[config.mk]
export PLATFORM = asap7
export DESIGN_NAME = comp_sweep_driver_flat
export DESIGN_NICKNAME = d
export VERILOG_FILES = /design/src/rtl/comp_sweep_driver_if.sv /design/src/rtl/comp_sweep_driver.sv /design/src/flat_wrapper.sv
export SDC_FILE = /design/constraint.sdc
export NUM_CORES = 1
export LEC_CHECK = 0
export ABC_CLOCK_PERIOD_IN_PS = 220
export BUFFER_PORTS_ARGS = -buffer_cell BUFx2_ASAP7_75t_R
export CORE_AREA = 3 3 8.8 9
export CORNER = BC
export CTS_CLUSTER_DIAMETER = 10
export DETAILED_ROUTE_END_ITERATION = 10
export DIE_AREA = 0 0 11.8 12
export PLACE_DENSITY_LB_ADDON = 0.1
export SLEW_MARGIN = 40
export SYNTH_ARGS = -nofsm -noshare
export SYNTH_HDL_FRONTEND = slang
export SYNTH_SLANG_ARGS = --single-unit
[constraint.sdc]
# times in ps, capacitances in fF
create_clock -name clk -period 220 [get_ports clk]
set_clock_uncertainty 15 [all_clocks]
set_input_delay 44 -clock clk [delete_from_list [all_inputs] [get_ports clk]]
set_output_delay 44 -clock clk [all_outputs]
set_load 1 [all_outputs]
[src/rtl/comp_sweep_driver_if.sv]
// Bus between the comparator sweep driver and the comparator under test.
// The master side is the driver; the slave side is the comparator plus
// whoever issues start and reads back the sweep status.
interface comp_sweep_driver_if #(
  parameter int W = 2
);

  // Sweep control
  logic             start;

  // Operands towards the comparator
  logic [W-1:0]     P_out;
  logic [W-1:0]     Q_out;

  // Comparator results
  logic             G_in;
  logic             L_in;
  logic             E_in;

  // Sweep status
  logic             busy;
  logic             done;
  logic             pass;
  logic [2*W:0]     err_count;
  logic             fail_seen;
  logic [W-1:0]     fail_P;
  logic [W-1:0]     fail_Q;

  modport master (
    input  start,
    input  G_in,
    input  L_in,
    input  E_in,
    output P_out,
    output Q_out,
    output busy,
    output done,
    output pass,
    output err_count,
    output fail_seen,
    output fail_P,
    output fail_Q
  );

  modport slave (
    output start,
    output G_in,
    output L_in,
    output E_in,
    input  P_out,
    input  Q_out,
    input  busy,
    input  done,
    input  pass,
    input  err_count,
    input  fail_seen,
    input  fail_P,
    input  fail_Q
  );

endinterface

[src/rtl/comp_sweep_driver.sv]
// Comparator sweep driver.
// Walks every (P,Q) operand pair through an external W-bit magnitude
// comparator, holds each pair SETTLE cycles, samples G/L/E on the last
// cycle of the hold and checks them against the unsigned P>Q / P<Q / P==Q.
// Reports the mismatch count, an overall pass flag and the first failing
// operand pair. All status outputs come straight from registers.
module comp_sweep_driver #(
  parameter int W      = 2,
  parameter int SETTLE = 1
) (
  input  logic                clk,
  input  logic                rst,
  comp_sweep_driver_if.master bus
);

  localparam int IW = 2 * W;                            // vector index width
  localparam int EW = 2 * W + 1;                        // error counter width
  localparam int CW = (SETTLE > 1) ? $clog2(SETTLE) : 1; // settle counter width

  localparam logic [IW-1:0] LAST_IDX    = {IW{1'b1}};
  localparam logic [CW-1:0] SETTLE_LAST = CW'(SETTLE - 1);

  typedef enum logic [1:0] {
    ST_IDLE = 2'b00,
    ST_RUN  = 2'b01,
    ST_DONE = 2'b10
  } state_t;

  // Reference result for one operand pair, packed as {G, L, E}.
  function automatic logic [2:0] expected_flags(input logic [W-1:0] p,
                                                input logic [W-1:0] q);
    logic [2:0] flags;
    flags[2] = (p > q);
    flags[1] = (p < q);
    flags[0] = (p == q);
    return flags;
  endfunction

  // Registered state
  state_t          state_r;
  logic [IW-1:0]   index_r;
  logic [CW-1:0]   settle_r;
  logic            busy_r;
  logic            done_r;
  logic            pass_r;
  logic [EW-1:0]   err_count_r;
  logic            fail_seen_r;
  logic [W-1:0]    fail_p_r;
  logic [W-1:0]    fail_q_r;

  // Next-state values
  state_t          state_s;
  logic [IW-1:0]   index_s;
  logic [CW-1:0]   settle_s;
  logic            busy_s;
  logic            done_s;
  logic            pass_s;
  logic [EW-1:0]   err_count_s;
  logic            fail_seen_s;
  logic [W-1:0]    fail_p_s;
  logic [W-1:0]    fail_q_s;

  // Helpers for the sampling edge
  logic [W-1:0]    cur_p_s;
  logic [W-1:0]    cur_q_s;
  logic            mismatch_s;
  logic [EW-1:0]   err_upd_s;

  assign cur_p_s = index_r[IW-1:W];
  assign cur_q_s = index_r[W-1:0];

  // Next-state and datapath decisions for the sweep FSM.
  always_comb begin
    state_s     = state_r;
    index_s     = index_r;
    settle_s    = settle_r;
    busy_s      = busy_r;
    done_s      = done_r;
    pass_s      = pass_r;
    err_count_s = err_count_r;
    fail_seen_s = fail_seen_r;
    fail_p_s    = fail_p_r;
    fail_q_s    = fail_q_r;
    mismatch_s  = 1'b0;
    err_upd_s   = err_count_r;

    case (state_r)
      ST_IDLE, ST_DONE: begin
        // Idle and done both accept a new sweep; every result is cleared
        // so the new run reports only its own mismatches.
        if (bus.start) begin
          state_s     = ST_RUN;
          index_s     = {IW{1'b0}};
          settle_s    = {CW{1'b0}};
          busy_s      = 1'b1;
          done_s      = 1'b0;
          pass_s      = 1'b0;
          err_count_s = {EW{1'b0}};
          fail_seen_s = 1'b0;
          fail_p_s    = {W{1'b0}};
          fail_q_s    = {W{1'b0}};
        end else begin
          state_s = state_r;
        end
      end

      ST_RUN: begin
        // start is deliberately ignored here so a held start cannot
        // restart a sweep in progress.
        if (settle_r == SETTLE_LAST) begin
          // Any bit off, including a non-one-hot result, is a mismatch.
          mismatch_s = ({bus.G_in, bus.L_in, bus.E_in} !=
                        expected_flags(cur_p_s, cur_q_s));
          if (mismatch_s) begin
            err_upd_s = err_count_r + EW'(1);
            if (!fail_seen_r) begin
              fail_seen_s = 1'b1;
              fail_p_s    = cur_p_s;
              fail_q_s    = cur_q_s;
            end else begin
              fail_seen_s = fail_seen_r;
            end
          end else begin
            err_upd_s = err_count_r;
          end
          err_count_s = err_upd_s;

          if (index_r != LAST_IDX) begin
            index_s  = index_r + IW'(1);
            settle_s = {CW{1'b0}};
          end else begin
            // Final vector: pass must already include its own result.
            state_s = ST_DONE;
            busy_s  = 1'b0;
            done_s  = 1'b1;
            pass_s  = (err_upd_s == {EW{1'b0}});
          end
        end else begin
          settle_s = settle_r + CW'(1);
        end
      end

      default: begin
        // Unreachable encoding: fall back to a quiet idle.
        state_s = ST_IDLE;
        busy_s  = 1'b0;
        done_s  = 1'b0;
      end
    endcase
  end

  // FSM state register with synchronous reset.
  always_ff @(posedge clk) begin
    if (rst) begin
      state_r <= ST_IDLE;
    end else begin
      state_r <= state_s;
    end
  end

  // Datapath and status registers; reset clears every visible output.
  always_ff @(posedge clk) begin
    if (rst) begin
      index_r     <= {IW{1'b0}};
      settle_r    <= {CW{1'b0}};
      busy_r      <= 1'b0;
      done_r      <= 1'b0;
      pass_r      <= 1'b0;
      err_count_r <= {EW{1'b0}};
      fail_seen_r <= 1'b0;
      fail_p_r    <= {W{1'b0}};
      fail_q_r    <= {W{1'b0}};
    end else begin
      index_r     <= index_s;
      settle_r    <= settle_s;
      busy_r      <= busy_s;
      done_r      <= done_s;
      pass_r      <= pass_s;
      err_count_r <= err_count_s;
      fail_seen_r <= fail_seen_s;
      fail_p_r    <= fail_p_s;
      fail_q_r    <= fail_q_s;
    end
  end

  // Operands are the index halves: P is the upper half, Q the lower.
  assign bus.P_out     = index_r[IW-1:W];
  assign bus.Q_out     = index_r[W-1:0];
  assign bus.busy      = busy_r;
  assign bus.done      = done_r;
  assign bus.pass      = pass_r;
  assign bus.err_count = err_count_r;
  assign bus.fail_seen = fail_seen_r;
  assign bus.fail_P    = fail_p_r;
  assign bus.fail_Q    = fail_q_r;

endmodule

[src/flat_wrapper.sv]
// flat-port wrapper written by rule: the top's interface ports become plain ports
module comp_sweep_driver_flat 
#(
  parameter int W      = 2,
  parameter int SETTLE = 1
)
  (clk, rst, bus_start, bus_G_in, bus_L_in, bus_E_in, bus_P_out, bus_Q_out, bus_busy, bus_done, bus_pass, bus_err_count, bus_fail_seen, bus_fail_P, bus_fail_Q);
  comp_sweep_driver_if #(.W(W)) bus_i ();
  input  logic clk;
  input  logic rst;
  input wire logic [$bits(bus_i.start)-1:0] bus_start;
  input wire logic [$bits(bus_i.G_in)-1:0] bus_G_in;
  input wire logic [$bits(bus_i.L_in)-1:0] bus_L_in;
  input wire logic [$bits(bus_i.E_in)-1:0] bus_E_in;
  output wire logic [$bits(bus_i.P_out)-1:0] bus_P_out;
  output wire logic [$bits(bus_i.Q_out)-1:0] bus_Q_out;
  output wire logic [$bits(bus_i.busy)-1:0] bus_busy;
  output wire logic [$bits(bus_i.done)-1:0] bus_done;
  output wire logic [$bits(bus_i.pass)-1:0] bus_pass;
  output wire logic [$bits(bus_i.err_count)-1:0] bus_err_count;
  output wire logic [$bits(bus_i.fail_seen)-1:0] bus_fail_seen;
  output wire logic [$bits(bus_i.fail_P)-1:0] bus_fail_P;
  output wire logic [$bits(bus_i.fail_Q)-1:0] bus_fail_Q;
  assign bus_i.start = bus_start;
  assign bus_i.G_in = bus_G_in;
  assign bus_i.L_in = bus_L_in;
  assign bus_i.E_in = bus_E_in;
  assign bus_P_out = bus_i.P_out;
  assign bus_Q_out = bus_i.Q_out;
  assign bus_busy = bus_i.busy;
  assign bus_done = bus_i.done;
  assign bus_pass = bus_i.pass;
  assign bus_err_count = bus_i.err_count;
  assign bus_fail_seen = bus_i.fail_seen;
  assign bus_fail_P = bus_i.fail_P;
  assign bus_fail_Q = bus_i.fail_Q;
  comp_sweep_driver #(.W(W), .SETTLE(SETTLE)) u_core (.clk(clk), .rst(rst), .bus(bus_i));
endmodule
# Yosys cells after proc, flatten, opt, wreduce, memory -nomap -nowiden
# Index checks and enable logic that the tools add are counted.
[op_classes]
n_addsub = 3
order_cmp = 2
reduce_logical = 11
eq_ne = 11
n_mux = 39
[ops]
columns = ["operator", "count"]
rows = [
  ["5-bit two-way mux", 5],
  ["2-bit two-way mux", 10],
  ["4-bit two-way mux", 3],
  ["2-bit one-hot mux with 2 select lines", 3],
  ["4-bit AND reduction", 3],
  ["1-bit two-way mux", 11],
  ["1-bit one-hot mux with 2 select lines", 5],
  ["5-bit one-hot mux with 2 select lines", 1],
  ["2-bit inequality test, second input constant", 4],
  ["4-bit one-hot mux with 2 select lines", 1],
  ["3-bit AND reduction", 2],
  ["5-bit by 1-bit adder with 5-bit output, second input constant", 1],
  ["5-bit zero test", 1],
  ["5-bit AND reduction", 1],
  ["4-bit by 1-bit adder with 4-bit output, second input constant", 1],
  ["2-bit by 1-bit inequality test with 1-bit output, second input constant", 2],
  ["4-bit inequality test, second input constant", 1],
  ["3-bit inequality test", 1],
  ["2-bit by 1-bit == test with 1-bit output, second input constant", 1],
  ["2-bit == test", 1],
  ["2-bit == test, second input constant", 1],
  ["2-bit greater-than comparator", 1],
  ["2-bit zero test", 1],
  ["2-bit less-than comparator", 1],
  ["other kinds (4)", 4],
]
[word_totals]
word_cells = 76
out_inout_bits = 17
register_bits = 20
in_bits = 6

# Longest topological paths before layout
# Gate-level depths: netlist (run 1).
[logic_depth]
word_depth = 9
ltp_mapped = 8
mapped_depth_nobuf = 7

# Worst setup path before layout (run 1)
# No wires, ideal clock.
[synth_timing]
kind = "reg2reg"
from = "reg u_core.index_r[0]"
to = "reg u_core.fail_p_r[0] (netlist: u_core.bus.fail_P[0])"
path_stages_with_launch = 9
period_less_slack_ps = 228.7
slack_ps = -8.7
t_arrival_ps = 203.5
path_buffers = 1
cell_sequence = "DFFHQNx1 BUFx12f INVx8 AO211x2 AO221x2 AO211x2 NAND2x2 AO32x1 AO33x2"
[synth_between]
elab_chain_len = 4
word_cells_on_any_way = 6
classes_between = "2 x order compare; 3 x eq/ne; 1 x reduce/logical"
[synth_lines]
columns = ["element", "line", "rtl"]
rows = [
  ["start: declaration", "comp_sweep_driver.sv:41", "logic [IW-1:0] index_r;"],
  ["start signal: assignment", "comp_sweep_driver.sv:164", "index_r <= {IW{1'b0}};"],
  ["start signal: assignment", "comp_sweep_driver.sv:174", "index_r <= index_s;"],
  ["2-bit less-than comparator (tied with other cells)", "comp_sweep_driver.sv:34", "flags[1] = (p < q);"],
  ["3-bit inequality test (*)", "comp_sweep_driver.sv:112", "mismatch_s = ({bus.G_in, bus.L_in, bus.E_in} !="],
  ["2-bit by 1-bit inequality test with 1-bit output (no source line) (*)", "-", ""],
  ["5-bit AND reduction (no source line) (*)", "-", ""],
  ["end signal: assignment", "comp_sweep_driver.sv:171", "fail_p_r <= {W{1'b0}};"],
  ["end signal: assignment", "comp_sweep_driver.sv:181", "fail_p_r <= fail_p_s;"],
  ["end: declaration", "comp_sweep_driver.sv:48", "logic [W-1:0] fail_p_r;"],
]
# Every way passes the cells marked *; elsewhere a longest branch is shown, timed or not.
# A chain may end at the register's enable or synchronous reset.

# Worst setup path in the final report (run 1)
[layout_timing]
from = "reg u_core.index_r[1]"
to = "reg u_core.err_count_r[2] (netlist: u_core.bus.err_count[2])"
[layout_between]
elab_chain_len = 7
word_cells_on_any_way = 9
classes_between = "2 x order compare; 2 x eq/ne; 5 x mux"
[layout_lines]
columns = ["element", "line", "rtl"]
rows = [
  ["2-bit less-than comparator (tied with other cells)", "comp_sweep_driver.sv:34", ""],
  ["3-bit inequality test (*)", "comp_sweep_driver.sv:112", ""],
  ["5-bit two-way mux (*)", "comp_sweep_driver.sv:114", "if (mismatch_s) begin"],
  ["5-bit two-way mux (*)", "comp_sweep_driver.sv:110", "if (settle_r == SETTLE_LAST) begin"],
  ["5-bit two-way mux (*)", "comp_sweep_driver.sv:87", "case (state_r)"],
  ["5-bit two-way mux (*)", "-", ""],
  ["5-bit one-hot mux with 2 select lines (*)", "comp_sweep_driver.sv:87", ""],
  ["end signal: assignment", "comp_sweep_driver.sv:169", "err_count_r <= {EW{1'b0}};"],
  ["end signal: assignment", "comp_sweep_driver.sv:179", "err_count_r <= err_count_s;"],
  ["end: declaration", "comp_sweep_driver.sv:46", "logic [EW-1:0] err_count_r;"],
]
# Every way passes the cells marked *; elsewhere a longest branch is shown, timed or not. The select of a mux whose other input is x is not followed.

==> qor_table.md, run 1 <==
| Step | Quantity | Value |
|:---|:---|:---|
| status | Run status | finished clean |
| power and ir drop | Clock group share of total power | 25.0% |
| global routing | Via count of the first global-routing pass | 1192 |
| route | Highest routing layer actually used | M5 |
| route | WL M2 | 117 um |
| final layout | Commonest non-fill, non-tap cell in the layout | BUFx2_ASAP7_75t_R |
| route | Via count | 1247 |
| synthesis | Basic-gate share of the synthesized area counting and, or, nand and nor cells | 25.3% |
| final layout | Area delta synth->final | 25.1% |
| global routing | Total global routing track utilization | 2.96% |
| sta | Slew of the pin with the lowest slew margin | 59.1 ps |
| synthesis | Synth cell types | 32 |
| clocking | Root buf cell | BUFx2_ASAP7_75t_R |
| synthesis | Sequential-to-total area share from yosys stat | 31.6% |
| clocking | Clock tree from TritonCTS | built |
| route | Iteration-0 DRC count of the detailed router | 16 |
| global routing | Maximum number of pins on one net before global-route repair | 15 |
| final layout | Share of final-layout standard cells stronger than drive strength 1 | 45.1% |
| synthesis | Main flop type after synthesis | DFFHQNx1_ASAP7_75t_R |
| clocking | H-tree levels | 1 |
| route | Total wire length after detailed routing | 349 um |
| die | Starting Density | 48.4% |
| power and ir drop | Switching power share of the total | 28.9% |
| sta | Final number of max-transition violations | 0 |
| power and ir drop | Combinational power share | 24.3% |
| critical path | Class of the most critical setup path | reg -> reg |
| critical path | Type of origin of the critical path | flop |
| synthesis | Xor-xnor portion of the synthesized cell area | 2.04% |
| critical path | Top fanout value on the critical path | 6 |
| clocking | Clock sink count | 17 |
| synthesis | Adder-cell area share of the yosys netlist | 0% |
| critical path | CP Data Arrival Time | 226 ps |
| synthesis | Area fraction in compound gates after synthesis | 29.1% |
| critical path | Slowest cell on the critical path | DFFHQNx1_ASAP7_75t_R |
| power and ir drop | Relative contribution of sequential cells to total power | 50.7% |
| die | Die width | 11.8 um |
| route | Routed wirelength normalized by instance count | 1.71 um |
| sta | Maximum frequency from static timing analysis | 4560 MHz |
| synthesis | Synth warnings | 1 |
| route | DR DRC count | 0 |
| power and ir drop | P per Cell Area | 12300 nW/um2 |
| sta | Number of hold violations in the final report | 0 |
| final layout | Antenna Cells | 0 |
| route | DR WL M4 | 33 um |
| final layout | Commonest cells after routing, fill and taps aside | 26 x BUFx2_ASAP7_75t_R, 16 x INVx1_ASAP7_75t_R, 16 x DFFHQNx1_ASAP7_75t_R, 13 x AO21x1_ASAP7_75t_R, 13 x BUFx3_ASAP7_75t_R |
| die | Placeable Area | 32.5 um2 |
| place | Total half-perimeter wirelength after legalization and detailed placement | 285 um |
| global routing | First-pass GRT wire length | 557 um |
| clocking | Number of buffers inserted for hold repair after clock tree synthesis | 0 |
| die | Number of top-level pins | 23 |
| synthesis | Average size of a mapped cell | 0.125 um2 |
| critical path | Max stage delay on crit path | 40 ps |
| power and ir drop | Max VDD drop | 6.50 mV |
| die | Total die area | 142 um2 |
| final layout | Number of nets in the layout | 169 |
| route | Vias per Instance | 6.11 |
| synthesis | Synth Instances | 126 |
| route | Detail Route Antenna Nets | 0 |
| clocking | CTS buffer count | 3 |
| synthesis | Post-Synthesis Net Count | 132 |
| critical path | WP data required | 226 ps |
| sta | Unrepaired setup endpoints after global routing | yes |
| place | Count of port buffers added during placement | 22 |
| clocking | Insertion delay to the later sink of the worst-skew pair | 33 ps |
| final layout | # fillers | 188 |
| clocking | Maximum buffer depth of the clock tree | 2 |
| power and ir drop | Static leakage | 13.1 nW |
| sta | Post-layout min period | 219 ps |
| sta | Final number of setup-violating endpoints | 0 |
| critical path | Cell breakdown of the critical path | BUFx6f -> BUFx6f -> OA21x2 -> AO221x2 -> AO211x2 -> BUFx3 -> AO21x1 -> AO21x1 -> AOI21x1 |
| sta | Relative slew slack | 81.5% |
| synthesis | Async S/R FF share, synth | 0% |
| route | Total iterations of the first detailed-routing run | 2 |
| route | M3 wire length | 188 um |
| power and ir drop | Int Power | 172 uW |
| clocking | Clock slew at reported path FFs | 21 ps |
| synthesis | Main combinational cell family by area after synthesis | compound AO/OA/AOI/OAI gates |
| worst hold path | HP Class | in -> reg |
| flow run | Max Cap Viol | 0 |
| sta | Worst hold-check slack | 14.2 ps |
| die | Overall die height | 12 um |
| power and ir drop | Switching power total | 69.8 uW |
| critical path | Critical path capture point type | flop |
| synthesis | Post-synth design cell area | 15.7 um2 |
| die | Row Count | 21 |
| sta | Aggregate negative setup slack | 0 ps |
| synthesis | Flops & latches, synth | 17 |
| sta | Final Cycle Share | 99.7% |
| place | Final weighted congestion of routability-driven global placement | 0.484 |
| global routing | Global-route congestion overflow total | 0 |
stage by stage:
step / instances / power, mW / cell area [um2] / util, % / worst slack (ps)
5_1_grt: 204 / 0.250 / 19.6 / 60.5 / -5.31
3_5_place_dp: 198 / 0.185 / 19.1 / 59.0 / -4.45
6_report: 204 / 0.242 / 19.6 / 60.5 / 0.642
2_1_floorplan: 126 / 0.170 / 15.7 / - / -2.83
4_1_cts: 203 / 0.243 / 19.6 / 60.2 / -1.00
3_3_place_gp: 198 / 0.184 / 19.1 / 59.0 / -1.96
metal layers:
layer / global-route usage, % / up-vias
M4: 1.51 / 17
M5: 0.640 / 0
M1: - / 511
M2: 5.82 / 644
M3: 6.33 / 75
M6: 0 / 0
M7: 0 / -
final cells by class:
cell class	instances	area (um2)	area share [%]
multi-input cells	82	8.85	45.1
well taps	42	1.22	6.24
inverters	21	1.12	5.72
clock buffers	4	0.292	1.48
repair buffers	38	3.18	16.2
flip-flops and latches	17	4.97	25.3
power by group through the flow:
stage | Combinational (mW) | Sequential, mW | Clock, mW
floorplan | 0.0424 | 0.128 | 0
CTS | 0.0584 | 0.123 | 0.0619
detailed placement | 0.0571 | 0.128 | 0
global placement | 0.0570 | 0.127 | 0
finish | 0.0588 | 0.123 | 0.0606
global route | 0.0613 | 0.123 | 0.0660
cell usage after synthesis, drive strengths merged (4+ instances only):
cell	n	area share, %
INV	21	7.1
DFFHQN	17	32
NAND2	4	2.6
AO21	13	7.2
AOI21	8	5.9
NOR2	11	6.1
BUF	6	5.0
OR4	7	4.5
OA21	8	5.2
AND2	6	3.9
OR3	5	2.8
state kept, by name (all words and copies together), names as in the netlist:
name                  cells
u_core.bus.done           1
u_core.index_r            4
u_core.bus.fail_P         2
u_core.bus.fail_Q         2
u_core.bus.err_count      5
u_core.state_r            1
u_core.bus.fail_seen      1
u_core.bus.pass           1
worst max-delay path: cells and delay by family, from the launching register on:
family | cells | cell delay (ps)
AO/OA/AOI/OAI | 6 | 103
buffers and inverters | 3 | 48
flip-flops | 1 | 40
final timing paths:
check                                                            end  depth (start not counted)                               from  slack (ps)
worst max-delay path            u_core.bus.err_count[2]$_SDFFE_PP0P_                          9     u_core.index_r[1]$_SDFFE_PP0P_         0.6
worst min register to register     u_core.bus.fail_P[0]$_SDFFE_PP0P_                          2  u_core.bus.fail_P[0]$_SDFFE_PP0P_          36
worst min-delay path                    u_core.bus.done$_SDFFE_PP0P_                          3                          bus_start          14
worst max register to register  u_core.bus.err_count[2]$_SDFFE_PP0P_                          9     u_core.index_r[1]$_SDFFE_PP0P_         0.6
repair_timing:
action	4_1_cts	5_1_grt
setup endpoints to repair	6	7
pin swaps	2	3
gates resized for setup	2	0
setup buffers	1	1
kinds of logic (layout without fill, tap and decap cells):
kind of cell	after synthesis	in the layout
and+or+nand+nor	41	41
AOI/OAI and AO/OA	39	39
buffers and inverters	27	63
DFF	17	17
xor gates and xnor gates	2	2
No activity file was read; power rests on OpenSTA's default activity.
==> run 2: changes to the inputs <==
--- a/config.mk
+++ b/config.mk
@@ -13,6 +13,7 @@
 export DETAILED_ROUTE_END_ITERATION = 10
 export DIE_AREA = 0 0 11.8 12
 export PLACE_DENSITY_LB_ADDON = 0.1
+export SETUP_SLACK_MARGIN = 30.0
 export SLEW_MARGIN = 40
 export SYNTH_ARGS = -nofsm -noshare
 export SYNTH_HDL_FRONTEND = slang
==> run 2 against run 1 <==
First-iteration DRC count is 13% higher. Register-to-register slack hardly changed. Sequential cell count stayed put. Worst setup slack worse by 0.35 ps. Fmax is 0.16% lower. Non-clock buffer count is 3 lower. Critical endpoint is now u_core.bus.fail_Q[1]$_SDFFE_PP0P_.
==> qor_table.md, run 2 (synthesized netlist as in run 1, its figures left out) <==
| Step | Quantity | Value | Delta |
|:---|:---|:---|:---|
| power and ir drop | Max VDD drop | 6.34 mV | was 6.50 mV |
| final layout | Flip-flop count of the largest register after layout | 5 | unchanged |
| clocking | Insertion delay to the later sink of the worst-skew pair | 33 ps | about the same |
| power and ir drop | Int Power | 171 uW | was 172 uW |
| clocking | Clock tree from TritonCTS | built | unchanged |
| global routing | First-pass GRT wire length | 576 um | was 557 um |
| final layout | Commonest cells after routing, fill and taps aside | 25 x BUFx2_ASAP7_75t_R, 16 x INVx1_ASAP7_75t_R, 15 x DFFHQNx1_ASAP7_75t_R, 13 x AO21x1_ASAP7_75t_R, 11 x NOR2x1_ASAP7_75t_R | was 26 x BUFx2_ASAP7_75t_R, 16 x INVx1_ASAP7_75t_R, 16 x DFFHQNx1_ASAP7_75t_R, 13 x AO21x1_ASAP7_75t_R, 13 x BUFx3_ASAP7_75t_R |
| global routing | Global-route congestion overflow total | 0 | unchanged |
| final layout | Share of final-layout standard cells stronger than drive strength 1 | 45.9% | was 45.1% |
| clocking | Root buf cell | BUFx2_ASAP7_75t_R | unchanged |
| worst hold path | HP Class | in -> reg | unchanged |
| sta | Slack of the critical path | 0.295 ps | was 0.642 ps |
| sta | Worst hold-check slack | 13.6 ps | was 14.2 ps |
| power and ir drop | Switching power share of the total | 29.4% | was 28.9% |
| die | Row Count | 21 | unchanged |
| die | Die width | 11.8 um | unchanged |
| route | Vias per Instance | 6.20 | was 6.11 |
| power and ir drop | Combinational power share | 24.1% | was 24.3% |
| final layout | Number of nets in the layout | 166 | was 169 |
| critical path | Class of the most critical setup path | reg -> reg | unchanged |
| sta | Number of hold violations in the final report | 0 | unchanged |
| sta | Final number of max-transition violations | 0 | unchanged |
| place | Final weighted congestion of routability-driven global placement | 0.496 | was 0.484 |
| critical path | Critical path capture point type | flop | unchanged |
| sta | Final number of setup-violating endpoints | 0 | unchanged |
| clocking | CTS buffer count | 3 | unchanged |
| sta | Slew of the pin with the lowest slew margin | 59.1 ps | about the same |
| final layout | Area delta synth->final | 26.5% | was 25.1% |
| sta | Aggregate negative setup slack | 0 ps | unchanged |
| die | Total die area | 142 um2 | unchanged |
| route | Iteration-0 DRC count of the detailed router | 18 | was 16 |
| critical path | Top fanout value on the critical path | 5 | was 6 |
| global routing | Via count of the first global-routing pass | 1193 | was 1192 |
| sta | Maximum frequency from static timing analysis | 4550 MHz | was 4560 MHz |
| critical path | CP Data Arrival Time | 230 ps | was 226 ps |
| die | Starting Density | 48.4% | unchanged |
| place | Total half-perimeter wirelength after legalization and detailed placement | 295 um | was 285 um |
| sta | Relative slew slack | 81.5% | about the same |
| route | Total wire length after detailed routing | 362 um | was 349 um |
| route | Detail Route Antenna Nets | 0 | unchanged |
| status | Run status | finished clean | unchanged |
| global routing | Total global routing track utilization | 3.11% | was 2.96% |
| global routing | Maximum number of pins on one net before global-route repair | 15 | unchanged |
| die | Placeable Area | 32.5 um2 | unchanged |
| clocking | Maximum buffer depth of the clock tree | 2 | unchanged |
| die | Number of top-level pins | 23 | unchanged |
| clocking | Clock slew at reported path FFs | 22 ps | was 21 ps |
| place | Instance area at placement | 18.8 um2 | was 19.1 um2 |
| clocking | Number of buffers inserted for hold repair after clock tree synthesis | 0 | unchanged |
| route | Total iterations of the first detailed-routing run | 2 | unchanged |
| flow run | Max Cap Viol | 0 | unchanged |
| route | Via count | 1246 | was 1247 |
| sta | Final Cycle Share | 99.9% | was 99.7% |
| power and ir drop | Static leakage | 13.1 nW | about the same |
| power and ir drop | Post-layout power | 242 uW | about the same |
| route | Routed wirelength normalized by instance count | 1.80 um | was 1.71 um |
| sta | Post-layout min period | 220 ps | was 219 ps |
| route | DR DRC count | 0 | unchanged |
| sta | Unrepaired setup endpoints after global routing | yes | unchanged |
| final layout | Post-route cell area | 19.9 um2 | was 19.6 um2 |
| final layout | Antenna Cells | 0 | unchanged |
| final layout | Commonest non-fill, non-tap cell in the layout | BUFx2_ASAP7_75t_R | unchanged |
| power and ir drop | Clock group share of total power | 25.2% | was 25.0% |
| place | Count of port buffers added during placement | 22 | unchanged |
| power and ir drop | Switching power total | 71.3 uW | was 69.8 uW |
| power and ir drop | P per Cell Area | 12200 nW/um2 | was 12300 nW/um2 |
| clocking | Clock sink count | 17 | unchanged |
| critical path | WP data required | 231 ps | was 226 ps |
| clocking | H-tree levels | 1 | unchanged |
| die | Overall die height | 12 um | unchanged |
| power and ir drop | Relative contribution of sequential cells to total power | 50.7% | about the same |
| critical path | Type of origin of the critical path | flop | unchanged |
| place | Setup slack after placement | -3.03 ps | was -4.45 ps |
[run 2: changes by cell type in the layout (fill, tap and decap cells not counted), sizes merged]
cell  change
BUF       -3
[run 2: path summary, 6_finish.rpt]
path	depth (start not counted)	end	slack [ps]	from
setup / recovery	6	u_core.bus.fail_Q[1]$_SDFFE_PP0P_	0.3	u_core.index_r[2]$_SDFFE_PP0P_
hold / removal	3	u_core.bus.done$_SDFFE_PP0P_	14	bus_start
setup reg to reg	6	u_core.bus.fail_Q[1]$_SDFFE_PP0P_	0.3	u_core.index_r[2]$_SDFFE_PP0P_
hold reg to reg	2	u_core.bus.err_count[2]$_SDFFE_PP0P_	36	u_core.bus.err_count[2]$_SDFFE_PP0P_
[run 2: area by class of cell]
class | count | area [um2]
Clock buffer | 4 | 0.292
Sequential cell | 17 | 4.99
Inverter | 21 | 1.11
Tap cell | 42 | 1.22
Fill cell | 189 | 12.6
Timing Repair Buffer | 35 | 2.99
Multi-Input combinational cell | 82 | 9.26
[run 2: what timing repair did]
item | 4_1_cts | 5_1_grt
setup buffers | 2 | 0
resized for setup | 6 | 4
pin swaps | 8 | 0
setup endpoints to repair | 11 | 13
endpoints found under the hold margin | 0 | 0
[run 2: per-layer routing]
metal	vias to the layer above	routed length, um	global-route usage [%]
M3	60	184	6.47
M1	505	-	-
M4	15	43	2.13
M2	666	120	5.50
M7	-	0	0
M5	0	14	1.06
M6	0	0	0
[run 2: power groups by stage]
| stage | clock, mW | sequential (mW) | combinational [mW] |
|---|---|---|---|
| final | 0.0611 | 0.123 | 0.0584 |
| after global routing | 0.0651 | 0.123 | 0.0610 |
| after CTS | 0.0620 | 0.123 | 0.0584 |
| after detailed placement | 0 | 0.127 | 0.0561 |
| after global placement | 0 | 0.127 | 0.0554 |
| after floorplan | 0 | 0.128 | 0.0424 |
[run 2: through the flow]
stage / util [%] / instances
2_1_floorplan: - / 126
3_3_place_gp: 57.8 / 195
3_5_place_dp: 57.8 / 195
4_1_cts: 60.8 / 201
5_1_grt: 61.2 / 201
6_report: 61.2 / 201
[run 2: critical path, stage by stage, from the launching register on]
cell and delay (ps):
DFFHQNx1_ASAP7_75t_R 55, XOR2x2_ASAP7_75t_R 25, OR4x1_ASAP7_75t_R 31, AO211x2_ASAP7_75t_R 23, NAND2x2_ASAP7_75t_R 10, AO32x1_ASAP7_75t_R 26, AO33x2_ASAP7_75t_R 26
==> run 3: changes to the inputs <==
--- a/config.mk
+++ b/config.mk
@@ -5,15 +5,15 @@
 export SDC_FILE = /design/constraint.sdc
 export NUM_CORES = 1
 export LEC_CHECK = 0
+export ABC_AREA = 1
 export ABC_CLOCK_PERIOD_IN_PS = 220
 export BUFFER_PORTS_ARGS = -buffer_cell BUFx2_ASAP7_75t_R
-export CORE_AREA = 3 3 8.8 9
+export CORE_AREA = 3 3 9 9.2
 export CORNER = BC
 export CTS_CLUSTER_DIAMETER = 10
 export DETAILED_ROUTE_END_ITERATION = 10
-export DIE_AREA = 0 0 11.8 12
+export DIE_AREA = 0 0 12 12.2
 export PLACE_DENSITY_LB_ADDON = 0.1
-export SETUP_SLACK_MARGIN = 30.0
 export SLEW_MARGIN = 40
 export SYNTH_ARGS = -nofsm -noshare
 export SYNTH_HDL_FRONTEND = slang
==> run 3 against run 2 <==
The flow now finishes with violations (setup timing). Routed wire length decreased by 0.83%. Critical path depth increased by 5. Synthesized cell count increased by 16%. Fmax decreased by 2.5%. Power increased by 29%. Global-route usage about the same. Sequential share of layout area decreased by 2.9 points. Combinational power increased by 62%. Count of clock-buffer cells in the layout unchanged. Die area increased by 3.4%. Largest power group unchanged.
==> qor_table.md, run 3 <==
| Step | Quantity | Value | Delta |
|:---|:---|:---|:---|
| critical path | Critical path capture point type | flop | unchanged |
| sta | Relative slew slack | 81.9% | was 81.5% |
| sta | Maximum frequency from static timing analysis | 4440 MHz | was 4550 MHz |
| power and ir drop | Max VDD drop | 3.09 mV | was 6.34 mV |
| power and ir drop | Static leakage | 15.5 nW | was 13.1 nW |
| power and ir drop | Post-layout power | 312 uW | was 242 uW |
| sta | Unrepaired setup endpoints after global routing | yes | unchanged |
| clocking | Clock sink count | 17 | unchanged |
| route | Via count | 1271 | was 1246 |
| synthesis | Most used standard cells in the synthesized netlist | 23 x INVx1_ASAP7_75t_R, 17 x DFFHQNx1_ASAP7_75t_R, 13 x AND3x1_ASAP7_75t_R | was 17 x DFFHQNx1_ASAP7_75t_R, 16 x INVx1_ASAP7_75t_R, 13 x AO21x1_ASAP7_75t_R |
| global routing | First-pass GRT wire length | 598 um | was 576 um |
| die | Number of top-level pins | 23 | unchanged |
| synthesis | Library cell with the highest instance count after synthesis | INVx1_ASAP7_75t_R | was DFFHQNx1_ASAP7_75t_R |
| worst hold path | Worst Hold Path Cells | 2 | was 3 |
| route | Total wire length after detailed routing | 359 um | was 362 um |
| die | Total die area | 146 um2 | was 142 um2 |
| worst hold path | Hold path startpoint | rst | was bus_start |
| final layout | Multi-input combinational cell area | 11.0 um2 | was 9.26 um2 |
| final layout | Antenna Cells | 0 | unchanged |
| sta | Final number of max-transition violations | 0 | unchanged |
| route | Iteration-0 DRC count of the detailed router | 31 | was 18 |
| sta | Final Cycle Share | 102% | was 99.9% |
| synthesis | Main combinational cell family by area after synthesis | simple AND/OR/NAND/NOR gates | was compound AO/OA/AOI/OAI gates |
| route | WL M2 | 131 um | was 120 um |
| route | Highest routing layer actually used | M5 | unchanged |
| final layout | Area delta synth->final | 28.5% | was 26.5% |
| critical path | Worst flop-to-flop path startpoint | u_core.index_r[3]$_SDFFE_PP0P_ | was u_core.index_r[2]$_SDFFE_PP0P_ |
| sta | Final number of setup-violating endpoints | 7 | was 0 |
| final layout | Flip-flop count of the largest register after layout | 5 | unchanged |
| synthesis | Post-synth design cell area | 17.5 um2 | was 15.7 um2 |
| synthesis | Cells taking the most area after synthesis | DFFHQNx1_ASAP7_75t_R 28%, AND3x1_ASAP7_75t_R 6.5%, INVx1_ASAP7_75t_R 5.7%, NAND3x1_ASAP7_75t_R 5.5%, XOR2x2_ASAP7_75t_R 5.5% | was DFFHQNx1_ASAP7_75t_R 32%, AO21x1_ASAP7_75t_R 7.2%, NOR2x1_ASAP7_75t_R 6.1%, AOI21x1_ASAP7_75t_R 5.9%, OA21x2_ASAP7_75t_R 5.2% |
| worst hold path | HP Class | in -> reg | unchanged |
| die | Die width | 12 um | was 11.8 um |
| route | Detail Route Antenna Nets | 0 | unchanged |
| die | Overall die height | 12.2 um | was 12 um |
| synthesis | Xor-xnor portion of the synthesized cell area | 7.40% | was 2.04% |
| place | Final weighted congestion of routability-driven global placement | 0.490 | was 0.496 |
| clocking | Clock slew at reported path FFs | 24 ps | was 22 ps |
| die | Placeable Area | 35.3 um2 | was 32.5 um2 |
| final layout | Final Util | 63.8% | was 61.2% |
| synthesis | Flops & latches, synth | 17 | unchanged |
| global routing | Total global routing track utilization | 3.14% | was 3.11% |
| synthesis | Async S/R FF share, synth | 0% | unchanged |
| synthesis | Share of Yosys cell area claimed by the top area cell type | 28.3% | was 31.6% |
| synthesis | Area fraction in compound gates after synthesis | 22.7% | was 29.1% |
| route | Total iterations of the first detailed-routing run | 2 | unchanged |
| clocking | Insertion delay to the later sink of the worst-skew pair | 34 ps | was 33 ps |
| place | Total half-perimeter wirelength after legalization and detailed placement | 310 um | was 295 um |
| flow run | Max Cap Viol | 0 | unchanged |
| synthesis | Synth cell types | 28 | was 32 |
| clocking | Maximum buffer depth of the clock tree | 2 | unchanged |
| final layout | Post-route cell area | 22.5 um2 | was 19.9 um2 |
| critical path | Worst-case register-to-register setup slack | -5 ps | was 0.3 ps |
| synthesis | Main flop type after synthesis | DFFHQNx1_ASAP7_75t_R | unchanged |
| final layout | Number of nets in the layout | 194 | was 166 |
| synthesis | Synth warnings | 1 | unchanged |
| die | Starting Density | 49.7% | was 48.4% |
| place | Count of port buffers added during placement | 22 | unchanged |
| sta | Slew of the pin with the lowest slew margin | 57.8 ps | was 59.1 ps |
| route | Routed wirelength normalized by instance count | 1.55 um | was 1.80 um |
| clocking | H-tree levels | 1 | unchanged |
| synthesis | Sequential-to-total area share from yosys stat | 28.3% | was 31.6% |
| place | Instance area at placement | 21.8 um2 | was 18.8 um2 |
| route | M3 wire length | 188 um | was 184 um |
| final layout | Commonest non-fill, non-tap cell in the layout | BUFx2_ASAP7_75t_R | unchanged |
| route | DR WL M4 | 30 um | was 43 um |
| critical path | Type of origin of the critical path | flop | unchanged |
| critical path | Class of the most critical setup path | reg -> reg | unchanged |
| synthesis | Leading area contributor after synthesis | DFFHQNx1_ASAP7_75t_R | unchanged |
| global routing | Via count of the first global-routing pass | 1325 | was 1193 |
| final layout | Share of final-layout standard cells stronger than drive strength 1 | 48.7% | was 45.9% |
| final layout | Register area | 5.00 um2 | was 4.99 um2 |
| worst hold path | Min-Delay Endpoint | u_core.bus.pass$_SDFFE_PP0P_ | was u_core.bus.done$_SDFFE_PP0P_ |
| critical path | Critical register-to-register path endpoint | u_core.bus.fail_Q[1]$_SDFFE_PP0P_ | unchanged |
| route | Vias per Instance | 5.50 | was 6.20 |
| sta | Slack of the critical path | -5.34 ps | was 0.295 ps |
| final layout | # fillers | 223 | was 189 |
| synthesis | Average size of a mapped cell | 0.120 um2 | was 0.125 um2 |
| final layout | Commonest cells after routing, fill and taps aside | 25 x BUFx2_ASAP7_75t_R, 23 x INVx1_ASAP7_75t_R, 15 x BUFx3_ASAP7_75t_R, 14 x DFFHQNx1_ASAP7_75t_R, 13 x AND3x1_ASAP7_75t_R | was 25 x BUFx2_ASAP7_75t_R, 16 x INVx1_ASAP7_75t_R, 15 x DFFHQNx1_ASAP7_75t_R, 13 x AO21x1_ASAP7_75t_R, 11 x NOR2x1_ASAP7_75t_R |
| global routing | Global-route congestion overflow total | 0 | unchanged |
| sta | Post-layout min period | 225 ps | was 220 ps |
| clocking | Clock tree from TritonCTS | built | unchanged |
| synthesis | Post-Synthesis Net Count | 152 | was 132 |
| critical path | Top fanout value on the critical path | 4 | was 5 |
| clocking | Root buf cell | BUFx2_ASAP7_75t_R | unchanged |
| critical path | CP Data Arrival Time | 238 ps | was 230 ps |
| power and ir drop | P per Cell Area | 13800 nW/um2 | was 12200 nW/um2 |
| synthesis | Basic-gate share of the synthesized area counting and, or, nand and nor cells | 31.4% | was 25.3% |
| global routing | Maximum number of pins on one net before global-route repair | 12 | was 15 |
| synthesis | Adder-cell area share of the yosys netlist | 0% | unchanged |
| sta | Worst hold-check slack | 4.87 ps | was 13.6 ps |
| die | Row Count | 22 | was 21 |
| status | Violations in the final reports | setup timing |  |
| clocking | CTS buffer count | 3 | unchanged |
| status | Run status | finished, violations left | was finished clean |
| sta | Number of hold violations in the final report | 0 | unchanged |
| clocking | Number of buffers inserted for hold repair after clock tree synthesis | 0 | unchanged |
| critical path | WP data required | 232 ps | was 231 ps |
| synthesis | Synth Instances | 146 | was 126 |
| route | DR DRC count | 0 | unchanged |
| critical path | Number of cells traversed by the worst register-to-register path | 11 | was 6 |
run 3: how the worst max path moves through the flow:
stage                                                       to                            from  cells after the start
after floorplan              u_core.bus.fail_P[1]$_SDFFE_PP0P_  u_core.index_r[0]$_SDFFE_PP0P_                     14
after global placement    u_core.bus.err_count[0]$_SDFFE_PP0P_  u_core.index_r[3]$_SDFFE_PP0P_                     10
after detailed placement  u_core.bus.err_count[0]$_SDFFE_PP0P_  u_core.index_r[3]$_SDFFE_PP0P_                     10
after CTS                    u_core.bus.fail_P[0]$_SDFFE_PP0P_  u_core.index_r[3]$_SDFFE_PP0P_                     11
after global routing              u_core.bus.pass$_SDFFE_PP0P_  u_core.index_r[1]$_SDFFE_PP0P_                     11
final                        u_core.bus.fail_Q[1]$_SDFFE_PP0P_  u_core.index_r[3]$_SDFFE_PP0P_                     11
run 3: metrics by stage:
stage / setup TNS (ps) / instances / worst slack, ps
floorplan: -64.2 / 146 / -18.7
global placement: -50.0 / 225 / -8.27
detailed placement: -76.4 / 225 / -10.2
CTS: -22.6 / 230 / -4.67
global route: -94.2 / 231 / -13.7
finish: -22.3 / 231 / -5.34
run 3: layer usage:
metal / global-route usage [%] / vias up
M1: - / 546
M2: 6.01 / 659
M3: 6.96 / 49
M4: 1.57 / 17
M5: 0.549 / 0
M6: 0 / 0
M7: 0 / -
run 3: report_power, final:
group	internal, mW	switching (mW)	total (mW)
combinational	0.0432	0.0514	0.0946
clock	0.0491	0.0399	0.0890
sequential	0.123	0.00565	0.128
total	0.215	0.0969	0.312
run 3: logic make-up (layout without fill, tap and decap cells):
kind of cell,count (synthesis),count (layout)
AOI/OAI and AO/OA,35,35
xor gates and xnor gates,8,8
buffers and inverters,32,73
DFF,17,17
and+or+nand+nor,54,54
run 3: layout make-up:
class | count | share of cell area, %
clock buffers | 4 | 2.01
inverters | 29 | 6.54
multi-input cells | 97 | 48.7
flip-flops and latches | 17 | 22.2
well taps | 44 | 5.70
repair buffers | 40 | 14.9
run 3: timing repair:
| item | in CTS | in global routing |
|---|---|---|
| pin swaps | 9 | 7 |
| cloned | 0 | 0 |
| setup buffers | 1 | 1 |
| endpoints found under the setup margin | 9 | 9 |
| resized for setup | 3 | 1 |
run 3: worst max-delay path, cell delays in order, from the launching register on:
cell and delay [ps]:
DFFHQNx2_ASAP7_75t_R 52, BUFx6f_ASAP7_75t_R 18, NOR2x2_ASAP7_75t_R 8, AOI21x1_ASAP7_75t_R 11, XOR2x1_ASAP7_75t_R 22, AOI21x1_ASAP7_75t_R 16, NAND2x2_ASAP7_75t_R 10, NAND2x2_ASAP7_75t_R 9
AOI21x1_ASAP7_75t_R 15, BUFx6f_ASAP7_75t_R 18, NOR2x1_ASAP7_75t_R 7, OA21x2_ASAP7_75t_R 15
